**src/rtl/card_hand.sv**
```systemverilog
// Deals cards from a free-running 1..13 counter into a hand of up to MAX_CARDS slots.
// The card is stored one edge after the request is accepted. The score and deal_ack follow one edge later.
// Holding deal_req draws a single card; a request while the hand is full is ignored until deal_req is released.
module card_hand #(
    parameter int MAX_CARDS = 3
) (
    input  logic                   clk_i,
    input  logic                   reset_i,
    input  logic                   deal_req_i,
    input  logic                   clear_i,
    output logic [4*MAX_CARDS-1:0] cards_o,
    output logic [3:0]             last_card_o,
    output logic [2:0]             count_o,
    output logic                   full_o,
    output logic [3:0]             score_o,
    output logic                   deal_ack_o
);

    localparam logic [2:0] MAX_CNT = 3'(MAX_CARDS);

    typedef enum logic [1:0] {
        IDLE     = 2'd0,
        SCORE    = 2'd1,
        ACK      = 2'd2,
        WAIT_REL = 2'd3
    } state_t;

    state_t                 state_q, state_d;
    logic [3:0]             counter_q;
    logic [4*MAX_CARDS-1:0] cards_q, cards_d;
    logic [3:0]             last_card_q, last_card_d;
    logic [2:0]             count_q, count_d;
    logic [3:0]             score_q, score_d;
    logic                   deal_ack_q, deal_ack_d;
    logic [3:0]             card_val;
    logic [4:0]             sum;
    logic                   full;

    assign full = (count_q == MAX_CNT);

    // Free-running card counter 1..13. Clear and the FSM have no effect on it.
    always_ff @(posedge clk_i) begin
        if (reset_i) begin
            counter_q <= 4'd1;
        end else if (counter_q == 4'd13) begin
            counter_q <= 4'd1;
        end else begin
            counter_q <= counter_q + 4'd1;
        end
    end

    // Baccarat value of the most recent card: ten and the court cards score zero.
    always_comb begin
        card_val = 4'd0;
        if (last_card_q >= 4'd1 && last_card_q <= 4'd9) begin
            card_val = last_card_q;
        end
        sum = {1'b0, score_q} + {1'b0, card_val};
    end

    // Next-state and next-output logic. Clear overrides any in-flight draw.
    always_comb begin
        state_d     = state_q;
        cards_d     = cards_q;
        last_card_d = last_card_q;
        count_d     = count_q;
        score_d     = score_q;
        deal_ack_d  = 1'b0;

        if (clear_i) begin
            cards_d     = '0;
            last_card_d = 4'd0;
            count_d     = 3'd0;
            score_d     = 4'd0;
            state_d     = deal_req_i ? WAIT_REL : IDLE;
        end else begin
            case (state_q)
                IDLE: begin
                    if (deal_req_i && !full) begin
                        for (int i = 0; i < MAX_CARDS; i++) begin
                            if (count_q == 3'(i)) begin
                                cards_d[4*i +: 4] = counter_q;
                            end
                        end
                        last_card_d = counter_q;
                        count_d     = count_q + 3'd1;
                        state_d     = SCORE;
                    end else if (deal_req_i) begin
                        state_d = WAIT_REL;
                    end
                end
                SCORE: begin
                    score_d    = (sum >= 5'd10) ? 4'(sum - 5'd10) : sum[3:0];
                    deal_ack_d = 1'b1;
                    state_d    = ACK;
                end
                ACK: begin
                    state_d = WAIT_REL;
                end
                WAIT_REL: begin
                    if (!deal_req_i) begin
                        state_d = IDLE;
                    end
                end
                default: state_d = IDLE;
            endcase
        end
    end

    // State and output registers. Reset takes priority over everything.
    always_ff @(posedge clk_i) begin
        if (reset_i) begin
            state_q     <= IDLE;
            cards_q     <= '0;
            last_card_q <= 4'd0;
            count_q     <= 3'd0;
            score_q     <= 4'd0;
            deal_ack_q  <= 1'b0;
        end else begin
            state_q     <= state_d;
            cards_q     <= cards_d;
            last_card_q <= last_card_d;
            count_q     <= count_d;
            score_q     <= score_d;
            deal_ack_q  <= deal_ack_d;
        end
    end

    assign cards_o     = cards_q;
    assign last_card_o = last_card_q;
    assign count_o     = count_q;
    assign full_o      = full;
    assign score_o     = score_q;
    assign deal_ack_o  = deal_ack_q;

endmodule

```
**config.mk**
```make
export PLATFORM = ihp-sg13g2
export DESIGN_NAME = card_hand
export DESIGN_NICKNAME = d
export VERILOG_FILES = /design/src/rtl/card_hand.sv
export SDC_FILE = /design/constraint.sdc
export NUM_CORES = 1
export LEC_CHECK = 0
export BUFFER_PORTS_ARGS = -buffer_cell sg13g2_buf_2
export CAP_MARGIN = 20
export CORE_UTILIZATION = 46
export DETAILED_ROUTE_END_ITERATION = 8
export GPL_ROUTABILITY_DRIVEN = 0
export GPL_TIMING_DRIVEN = 1
export PLACE_DENSITY_LB_ADDON = 0.25
export SYNTH_ARGS = -nofsm -noshare
export SYNTH_HDL_FRONTEND = slang
export SYNTH_SLANG_ARGS = --single-unit
```
**constraint.sdc**
```tcl
create_clock -name clk_i -period 1.3 [get_ports clk_i]
set_input_delay 0.065 -clock clk_i [delete_from_list [all_inputs] [get_ports clk_i]]
set_output_delay 0.065 -clock clk_i [all_outputs]
set_load 0.01 [all_outputs]
```
* After elaboration in Yosys (flattened, before gate mapping)
Index checks and enable logic that the tools add are counted.
Cells by class: div/mod/pow operators 0, $add $sub $neg 4, multiplexer cells 9, shift operators 0, equal/unequal tests 9, bitwise logic cells 0, multiply operators 0, $lt $le $gt $ge 3, reductions and logical operators 12
Operators with widths (number):
- two-way mux 2 bit | 5
- AND reduction 3 bit | 3
- two-way mux 4 bit | 2
- case mux 2 bit (4 select lines) | 1
- equality test 3 x 2 -> 1 bit, second input constant | 2
- adder 4 x 4 -> 5 bit | 1
- greater-or-equal comparator 5 x 4 -> 1 bit, second input constant | 1
- adder 4 x 1 -> 4 bit, second input constant | 1
- equality test 2 bit, second input constant | 2
- equality test 4 bit, second input constant | 1
- greater-or-equal comparator 4 x 1 -> 1 bit, second input constant | 1
- less-or-equal comparator 4 bit, second input constant | 1
- != test 4 bit, second input constant | 1
- AND reduction 2 bit | 2
- OR reduction 2 bit | 2
- subtractor 4 bit, second input constant | 1
- adder 3 x 1 -> 3 bit, second input constant | 1
- equality test 3 x 1 -> 1 bit, second input constant | 1
- logical NOT 3 bit | 1
- != test 3 bit, second input constant | 1
- equality test 2 x 1 -> 1 bit, second input constant | 1
- logical AND 1 bit | 2
- logical NOT 2 bit | 1
- logical NOT 1 bit | 1
- two-way mux 1 bit | 1
Storage, ports and cells: memory bits (writable) 0, bits in registers 30, output and inout bits 25, memories kept 0, input port bits 4, word-level logic and storage cells 46, latch bits 0, ROM bits 0

* Logic depth before layout (Yosys ltp)
Gate-level depths: netlist (run 1).
depth after elaboration 6, gate-level depth with buffers 8, gate-level depth less buffers 7

* Least setup slack after synthesis (run 1)
OpenSTA, ideal clock, no wires.
path kind reg-to-reg, from register last_card_q[1] (netlist: last_card_o[1]), to register score_q[1] (netlist: score_o[1]), data arrival time 1.080 ns, buffers on the path 1, data required time 1.162 ns, clock period less this slack 1.218 ns, cell stages (with the launch flop) 9, slack 0.082 ns, path through dfrbpq_1 > buf_8 > nand3_1 > a21oi_2 > or3_2 > and4_2 > a21oi_1 > nand2b_1 > a221oi_1
Between the ends: word-level cells in the longest chain between the ends 6, elaborated cells on any way between the ends 8
RTL lines:
- start, declared | line 31 | logic [3:0] last_card_q, last_card_d;
- start signal, assigned | line 122 | last_card_q <= last_card_d;
- greater-or-equal comparator 4 x 1 -> 1 bit / less-or-equal comparator 4 bit (equally long branches) | line 55 | if (last_card_q >= 4'd1 && last_card_q <= 4'd9) begin
- logical AND 1 bit | line 55
- two-way mux 4 bit * | line 55
- adder 4 x 4 -> 5 bit * | line 58 | sum = {1'b0, score_q} + {1'b0, card_val};
- subtractor 4 bit / greater-or-equal comparator 5 x 4 -> 1 bit (equally long branches) | line 93 | score_d = (sum >= 5'd10) ? 4'(sum - 5'd10) : sum[3:0];
- two-way mux 4 bit * | line 93
- end signal, assigned | line 124 | score_q <= score_d;
- end, declared | line 33 | logic [3:0] score_q, score_d;
Mark *: on every way between the ends. The rest lies on a longest branch, timed or not. A chain may end at the register's enable or synchronous reset.

* Worst setup path in the final report (run 1)
from register last_card_q[1] (netlist: last_card_o[1]), to register score_q[2] (netlist: score_o[2])
The elaborated chain is that of the path after synthesis.

==> results by group, run 1 <==
Routing
  – DRC: 0
  – DRT antenna net count: 0
  – Vias: 1464
  – Via/cell ratio: 5.40
  – DRT Wirelength: around 5.4 mm
  – Detailed Route Iter0 Violations: 64
  – Avg WL per Cell: 19.8 um
  – First-pass DRT Iterations: 4

Timing
  – Pins over their fanout limit: 0
  – Crit share post-route: 98.2%
  – Final setup fails: 0
  – Max-slew violations: 0
  – RSZ-0062 raised after global routing: yes
  – Max Freq: 784 MHz
  – Final hold vios: 0
  – Worst hold margin: 0.0209 ns
  – Final Skew: 0.00429 ns
  – Worst-margin pin slew: 0.321 ns
  – Relative slew margins: about 87%
  – Minimum clock period: 1.28 ns

Global route
  – Vias in the first global route: approximately 1400
  – Initial antenna violation count: 0
  – Congestion Overflow GR: 0
  – Global-route wire length before repair: roughly 8.5 mm
  – Largest net degree at the start of global routing: 9
  – Gr usage total: 5.57%

Power and ir drop
  – VDD IR-drop max: 0.00361 V
  – Leakage: 184 nW
  – PD cells: 513 nW/um2

Worst setup path
  – CP cell instances: buf_2, a221oi_1, nor4_1, a221oi_1, xnor2_1, buf_1, o21ai_1, a221oi_1, nor2_1
  – Max FO, Critical Path: 6
  – Slowest cell on the critical path: dfrbpq_2
  – Worst Path Arrival: 1.38 ns
  – Critical Path Sink Type: flip-flop
  – Delay of the slowest cell on the worst path: 0.20 ns
  – CP Class: reg -> reg
  – CP Launch Type: flip-flop
  – Most frequent CP cell: a221oi_1
  – Worst EP required: about 1.4 ns

Synth
  – Post-synthesis average cell area: 16.1 um2
  – Synth Cell Area: approximately 3100 um2
  – Synth Register Bits: 30
  – Most used DFF post-synth: dfrbpq_1
  – YS warnings: 1
  – Post-synthesis cell type count: 30
  – Gate Count Post-Synth: between 150 and 200
  – Register area share after synthesis: roughly 48%

CTS
  – CTS Hold Buffers Added: 0
  – Root buffer cell: buf_4
  – H-tree depth: 3
  – Total CTS buffers: 9
  – CTS max path bufs: 2
  – CTS tree: built
  – Worst-path clk slew: 0.04 ns
  – Worst-Skew Late Latency: 0.21 ns
  – Sink Count: 30

Placement
  – Placed Instance Area: between 3000 and 4000 um2
  – Post-DP HPWL: 4.04 mm
  – # port buffers: 28

Die
  – Num rows: 21
  – Die Area: between 10000 and 15000 um2
  – I/O Pins: 29
  – Starting Density: between 40% and 50%
  – Die Width: 116 um
  – Die Ht: around 120 um
  – Tapcells: 0
  – Core area: roughly 6400 um2

Layout
  – Core Util, Final: 57.9%
  – # nets final: 275
  – Most common cell after layout, fill and taps aside: buf_2
  – Area delta synth->final: 22.1%
  – Diode count: 0
  – Leading cell types in the layout, fill and taps excluded: buf_2, tiehi, dfrbpq_1
  – Cell area after layout: 3730 um2
  – Share of layout cells above drive strength 1: roughly a fifth

Min path
  – Worst min path class: in -> reg

Status
  – Outcome: finished, final reports clean

Flow run
  – Max-cap violations: 0
-- cell families after synthesis --
family	synth area share (%)
and+or+nand+nor	24.9
AOI/OAI and AO/OA	13.9
DFF	48.2
buffers and inverters	5.47
muxes	5.95
xor gates and xnor gates	1.43
other	0.238
-- where the power goes --
| part | total [W] | switching [W] | internal [W] |
|---|---|---|---|
| clock network | 0.000476 | 0.000219 | 0.000257 |
| logic | 0.000140 | 0.0000793 | 0.0000609 |
| registers | 0.00130 | 0.0000184 | 0.00128 |
-- sequential cells by signal, indices dropped and copies added (netlist names) --
register / count
cards_o: 12
state_q: 2
score_o: 4
last_card_o: 4
counter_q: 4
count_o: 3
deal_ack_o: 1
-- metal layers --
metal / wire length [um] / global-route usage, %
Metal3: 2260 / 8.47
Metal4: 68 / 0
Metal2: 3040 / 14.6
Metal5: 0 / 0
-- cell usage after synthesis (2+ instances only) --
library cell	instances	share of area, %
dfrbpq_1	30	48
nor2_1	20	4.8
a21oi_1	16	4.8
and2_1	15	4.5
nand2_1	15	3.6
o21ai_1	14	4.2
mux2_1	10	5.9
nand3_1	10	3.0
nor2b_1	9	2.7
inv_1	7	1.2
a221oi_1	6	2.9
buf_1	6	1.4
nand2b_1	5	1.5
buf_8	3	2.3
nand4_1	3	1.1
a21o_1	2	0.83
a21oi_2	2	0.95
nand3b_1	2	0.83
nor3_1	2	0.59
xnor2_1	2	0.95
-- final cells by class --
class                           count  area (um2)
Tie cell                           30         218
Clock buffer                        9         131
Clock inverter                      2        10.9
Sequential cell                    30        1480
Inverter                            7        38.1
Fill cell                         367        2710
Timing Repair Buffer               52         435
Multi-Input combinational cell    141        1420
-- critical path: cells and delay by family (launching register included) --
family	cells	cell delay [ns]
compound gates	4	0.45
flops	1	0.20
buf+inv	2	0.20
simple gates	2	0.13
xor+xnor	1	0.18
-- metrics by stage --
step | TNS (ns) | cells | setup slack (ns) | power [W]
final | 0 | 271 | 0.0239 | 0.00191
after global routing | -0.148 | 271 | -0.0587 | 0.00199
after CTS | 0 | 264 | 0.00305 | 0.00192
after detailed placement | -0.0303 | 251 | -0.0303 | 0.00144
after global placement | 0 | 251 | 0.0286 | 0.00144
after floorplan | 0 | 218 | 0.0818 | 0.00141
-- repair_timing --
item                                    CTS  global route
cloned                                    0             0
endpoints found under the setup margin    1             3
setup buffers                             2             7
endpoints found under the hold margin     0             0
pin swaps                                 1             8
gates resized for setup                   1             7
-- final timing paths --
path | end | depth (start not counted) | slack (ns) | from
worst max register to register | score_o[2]$_SDFFE_PP0P_ | 9 | 0.02 | last_card_o[1]$_SDFFE_PP0P_
worst min register to register | cards_o[10]$_SDFFE_PP0P_ | 2 | 0.30 | cards_o[10]$_SDFFE_PP0P_
worst max-delay path | score_o[2]$_SDFFE_PP0P_ | 9 | 0.02 | last_card_o[1]$_SDFFE_PP0P_
worst min-delay path | state_q[0]$_SDFFE_PP0P_ | 2 | 0.02 | reset_i
Note: power is estimated with default switching activity, not from simulation.
==> run 2: changes to the inputs <==
PLACE_DENSITY_LB_ADDON = 0.2   (was 0.25)
==> run 2 against run 1 <==
Compared with the run above: sequential share of layout area grew 0.24 points; non-clock buffer count shrank 6; the flow now finishes with violations (setup timing); largest power group unchanged; clock skew shrank 0.00094 ns; clock power is essentially flat; critical path depth is the same; highest routed layer unchanged; worst setup slack lost 0.068 ns.
==> results by group, run 2 (same netlist as run 1, synthesis figures left out) <==
Routing
  – Via/cell ratio: 5.43
  – DRT antenna net count: 0
  – Avg WL per Cell: between 20 and 25 um
  – Detailed Route Iter0 Violations: 58
  – DRT Wirelength: 5.60 mm
  – Vias: 1439
  – DRC: 0
  – First-pass DRT Iterations: 4

Worst setup path
  – Slowest cell on the critical path: dfrbpq_2
  – FF-to-FF End: score_o[2]$_SDFFE_PP0P_
  – FF-to-FF path depth: 9
  – Setup crit start: last_card_o[1]$_SDFFE_PP0P_
  – R2r setup slk: -0.04 ns
  – Worst Path Arrival: 1.45 ns
  – CP Class: reg -> reg
  – Delay of the slowest cell on the worst path: 0.20 ns
  – Critical Path Sink Type: flip-flop
  – CP Launch Type: flip-flop
  – CP cell instances: buf_8, a221oi_1, nor4_2, a221oi_1, xnor2_1, buf_2, o21ai_1, a221oi_1, nor2_1
  – Worst EP required: 1.41 ns
  – RR Startpoint: last_card_o[1]$_SDFFE_PP0P_
  – Crit path capture: score_o[2]$_SDFFE_PP0P_
  – Max FO, Critical Path: 4
  – Most frequent CP cell: a221oi_1

Die
  – Die Ht: between 100 and 150 um
  – I/O Pins: 29
  – Die Area: 13600 um2
  – Die Width: around 120 um
  – Num rows: 21
  – Starting Density: about 47%
  – Tapcells: 0
  – Core area: around 6400 um2

Layout
  – Core Util, Final: between 50 and 60%
  – Final std cells w/o fill: between 200 and 300
  – Area delta synth->final: 21.2%
  – Leading cell types in the layout, fill and taps excluded: tiehi, buf_2, dfrbpq_1
  – Share of layout cells above drive strength 1: 19.2%
  – # nets final: ~270
  – Diode count: 0
  – Largest register FFs: 12
  – Most common cell after layout, fill and taps aside: tiehi

Timing
  – Max Freq: 744 MHz
  – Crit share post-route: 103%
  – Relative slew margins: roughly 87%
  – Max-slew violations: 0
  – Final Skew: 0.00334 ns
  – Post-route setup slack: -0.0446 ns
  – Pins over their fanout limit: 0
  – Final setup fails: 3
  – Worst hold margin: 0.0230 ns
  – Worst-margin pin slew: approximately 0.33 ns
  – Minimum clock period: 1.34 ns
  – Final hold vios: 0
  – RSZ-0062 raised after global routing: yes

Power and ir drop
  – Leakage: 184 nW
  – VDD IR-drop max: ~0.0054 V
  – PD cells: 517 nW/um2

Global route
  – Initial antenna violation count: 0
  – Global-route wire length before repair: 8.96 mm
  – Gr usage total: 6.04%
  – Vias in the first global route: 1462
  – Congestion Overflow GR: 0
  – Largest net degree at the start of global routing: 9

Placement
  – Placed Cells incl. Taps: 251
  – # port buffers: 28
  – Post-DP HPWL: 4.26 mm

Flow run
  – Max-cap violations: 0

CTS
  – H-tree depth: 3
  – Sink Count: 30
  – Worst-Skew Late Latency: 0.22 ns
  – Total CTS buffers: 9
  – Worst-path clk slew: 0.04 ns
  – Root buffer cell: buf_4
  – CTS Hold Buffers Added: 0
  – CTS tree: built
  – CTS max path bufs: 2

Status
  – Outcome: finished with violations
  – Failing checks: setup timing

Min path
  – Worst min path class: in -> reg
[run 2: cell types whose count changed in the layout (fill, tap and decap cells not counted), sizes merged]
| cell | previous run | this run |
|---|---|---|
| buf | 61 | 55 |
[run 2: routing by layer]
layer	routed length [um]	vias up	GRT usage, %
Metal5	0	-	0
Metal3	2360	21	8.86
Metal4	85	0	0
Metal1	-	792	-
Metal2	3160	626	16.3
[run 2: worst min-delay path by stage]
stage                     depth (start not counted)  startpoint                      end  slack [ns]
final                                             2     reset_i  counter_q[1]$_SDFF_PP0_        0.02
after global placement                            2     reset_i  counter_q[3]$_SDFF_PP0_        0.25
after floorplan                                   1     reset_i  counter_q[1]$_SDFF_PP0_        0.12
after detailed placement                          2     reset_i  counter_q[1]$_SDFF_PP0_        0.25
after global routing                              2     reset_i  state_q[0]$_SDFFE_PP0P_        0.02
after CTS                                         2     reset_i  counter_q[1]$_SDFF_PP0_        0.01
[run 2: critical path: cells and delay by family, from the launching register on]
| family | cells | cell delay (ns) |
|---|---|---|
| simple gates | 2 | 0.14 |
| buf+inv | 2 | 0.20 |
| compound gates | 4 | 0.53 |
| xor+xnor | 1 | 0.15 |
| flops | 1 | 0.20 |
[run 2: timing repair]
action | in CTS | in global routing
gates resized for setup | 1 | 7
pin swaps | 4 | 3
endpoints found under the setup margin | 1 | 4
setup buffers | 2 | 1
cloned | 0 | 0
[run 2: layout make-up]
| type | instances | area, um2 |
|---|---|---|
| inverter | 7 | 38.1 |
| multi-input combinational | 141 | 1420 |
| timing repair buffer | 46 | 403 |
| clock buffer | 9 | 131 |
| clock inverter | 2 | 10.9 |
| fill | 377 | 2740 |
| sequential | 30 | 1480 |
| tie | 30 | 218 |
[run 2: stage by stage]
step / area, um2 / TNS, ns / worst slack, ns / total power (W)
2_1_floorplan: 3260 / 0 / 0.0818 / 0.00141
3_3_place_gp: 3500 / 0 / 0.0180 / 0.00144
3_5_place_dp: 3500 / -0.0234 / -0.0234 / 0.00144
4_1_cts: 3660 / 0 / 0.000339 / 0.00192
5_1_grt: 3700 / -0.514 / -0.178 / 0.00200
6_report: 3700 / -0.119 / -0.0446 / 0.00191
[run 2: power breakdown]
| part | switching, W | internal [W] | total [W] |
|---|---|---|---|
| sequential | 0.0000166 | 0.00128 | 0.00129 |
| combinational | 0.0000811 | 0.0000595 | 0.000141 |
| clock | 0.000221 | 0.000257 | 0.000478 |
==> run 3: changes to the inputs <==
ABC_CLOCK_PERIOD_IN_PS = 1300   (was unset)
PLACE_DENSITY = 0.68   (was unset)
PLACE_DENSITY_LB_ADDON = unset   (was 0.2)
==> run 3 against run 2 <==
Compared with the run above: the run now ends clean; sequential share of layout area fell by 0.40 points; non-clock buffer count rose by 8; sequential cell count did not move; critical path depth fell by 1; clock-buffer cell count did not move; clock skew rose by 0.0017 ns; via count rose by 1.0%; global-route usage fell by 0.37 points; maximum frequency rose by 7.1%; worst setup slack improved by 0.089 ns; total power fell by 0.14%; utilization rose by 0.65 points; critical endpoint unchanged; highest routed layer unchanged.
==> results by group, run 3 (same netlist as run 1, synthesis figures left out) <==
Routing
  – DRC: 0
  – Metal3 WL: 2.30 mm
  – DRT antenna net count: 0
  – DR WL Metal4: roughly 140 um
  – Vias: 1454
  – Detailed Route Iter0 Violations: just over 50
  – Avg WL per Cell: ~20 um
  – Wl on Metal2: between 2 and 3 mm
  – Via/cell ratio: around 5.3
  – First-pass DRT Iterations: 4
  – DRT Wirelength: 5.35 mm

Worst setup path
  – Max FO, Critical Path: 7
  – Critical Path Sink Type: flip-flop
  – Setup crit start: score_o[0]$_SDFFE_PP0P_
  – Worst EP required: 1.40 ns
  – Worst Path Arrival: 1.36 ns
  – R2r setup slk: 0.04 ns
  – RR Startpoint: score_o[0]$_SDFFE_PP0P_
  – FF-to-FF End: score_o[2]$_SDFFE_PP0P_
  – FF-to-FF path depth: 8
  – CP Launch Type: flip-flop
  – CP Class: reg -> reg

Power and ir drop
  – Combinational fraction of design power: 7.5%
  – Total power draw: 0.00191 W
  – Leakage: 182 nW
  – Clock power share: approximately a quarter
  – Sw Ratio: ~16%
  – P_int: 0.00160 W
  – NetSw: 0.000315 W
  – PD cells: 511 nW/um2
  – VDD IR-drop max: 0.00492 V
  – Sequential power share: 67.7%

CTS
  – CTS max path bufs: 2
  – Total CTS buffers: 9
  – CTS Hold Buffers Added: 0
  – Worst-path clk slew: 0.04 ns
  – Root buffer cell: buf_4
  – CTS tree: built
  – Worst-Skew Late Latency: 0.22 ns
  – Sink Count: 30
  – H-tree depth: 3

Layout
  – Register area: 1480 um2
  – Multi-input gate area: 1420 um2
  – # nets final: 277
  – Leading cell types in the layout, fill and taps excluded: buf_2, tiehi, dfrbpq_1
  – Diode count: 0
  – Area delta synth->final: 22.6%
  – Most common cell after layout, fill and taps aside: buf_2
  – Largest register FFs: 12
  – Filler instances: 373
  – Core Util, Final: 58.1%
  – Share of layout cells above drive strength 1: between 15 and 20%

Global route
  – Vias in the first global route: 1428
  – Gr usage total: 5.67%
  – Largest net degree at the start of global routing: 9
  – Initial antenna violation count: 0
  – Congestion Overflow GR: 0
  – Global-route wire length before repair: 8.62 mm

Timing
  – Crit share post-route: 96.6%
  – Worst-margin pin slew: approximately 0.30 ns
  – Post-route setup slack: 0.0440 ns
  – Final setup fails: 0
  – Worst hold margin: 0.0324 ns
  – RSZ-0062 raised after global routing: yes
  – Minimum clock period: about 1.3 ns
  – Max-slew violations: 0
  – Setup tns final: 0 ns
  – Final hold vios: 0
  – Max Freq: 796 MHz
  – Pins over their fanout limit: 0
  – Relative slew margins: between 80% and 90%
  – Final Skew: 0.00501 ns

Die
  – Starting Density: between 40% and 50%
  – Core area: approximately 6400 um2
  – Die Area: 13600 um2
  – Num rows: 21
  – Tapcells: 0
  – I/O Pins: 29
  – Die Ht: 116 um
  – Die Width: 116 um

Min path
  – Hold path startpoint: reset_i
  – Hold endpoint: counter_q[1]$_SDFF_PP0_
  – Hold path depth: 2
  – Worst min path class: in -> reg

Status
  – Outcome: finished, final reports clean

Placement
  – Post-DP HPWL: 4.06 mm
  – # port buffers: 28
  – Pre-CTS WS: between 0.0008 and 0.0009 ns

Flow run
  – Max-cap violations: 0
[run 3: worst max-delay path by stage]
| stage | end | cells past startpoint |
|---|---|---|
| after floorplan | score_o[1]$_SDFFE_PP0P_ | 8 |
| after global placement | score_o[1]$_SDFFE_PP0P_ | 8 |
| after detailed placement | score_o[1]$_SDFFE_PP0P_ | 7 |
| after CTS | score_o[1]$_SDFFE_PP0P_ | 8 |
| after global routing | score_o[3]$_SDFFE_PP0P_ | 8 |
| final | score_o[2]$_SDFFE_PP0P_ | 8 |
[run 3: critical path, stage by stage, from the launching register on]
cell	delay [ns]
dfrbpq_2	0.22
buf_1	0.08
nand4_1	0.11
a221oi_1	0.20
xnor2_1	0.15
buf_2	0.13
o21ai_1	0.06
a221oi_1	0.14
nor2_1	0.05
[run 3: metal layers]
metal | share of wire (%) | vias up | GRT usage, %
Metal5 | 0 | - | 0
Metal1 | - | 810 | -
Metal2 | 55 | 621 | 15.0
Metal3 | 43 | 23 | 8.55
Metal4 | 2.6 | 0 | 0
[run 3: layout make-up]
type,count,area share (%)
clock buffer,9,3.49
clock inverter,2,0.291
multi-input combinational,141,37.8
sequential,30,39.5
tie,30,5.82
inverter,7,1.02
timing repair buffer,54,12.0
[run 3: what timing repair did]
item,4_1_cts,5_1_grt
endpoints found under the setup margin,1,3
setup buffers,1,9
pin swaps,1,9
resized for setup,2,5
gates cloned,0,0
[run 3: power groups by stage]
stage / sequential [W] / clock (W) / combinational (W)
finish: 0.00129 / 0.000474 / 0.000143
global route: 0.00130 / 0.000524 / 0.000161
CTS: 0.00129 / 0.000489 / 0.000139
detailed placement: 0.00131 / 0 / 0.000137
global placement: 0.00131 / 0 / 0.000136
floorplan: 0.00130 / 0 / 0.000103
[run 3: through the flow]
stage	area (um2)	cells
6_report	3740	273
4_1_cts	3660	264
3_3_place_gp	3510	252
5_1_grt	3740	273
3_5_place_dp	3510	252
2_1_floorplan	3260	218
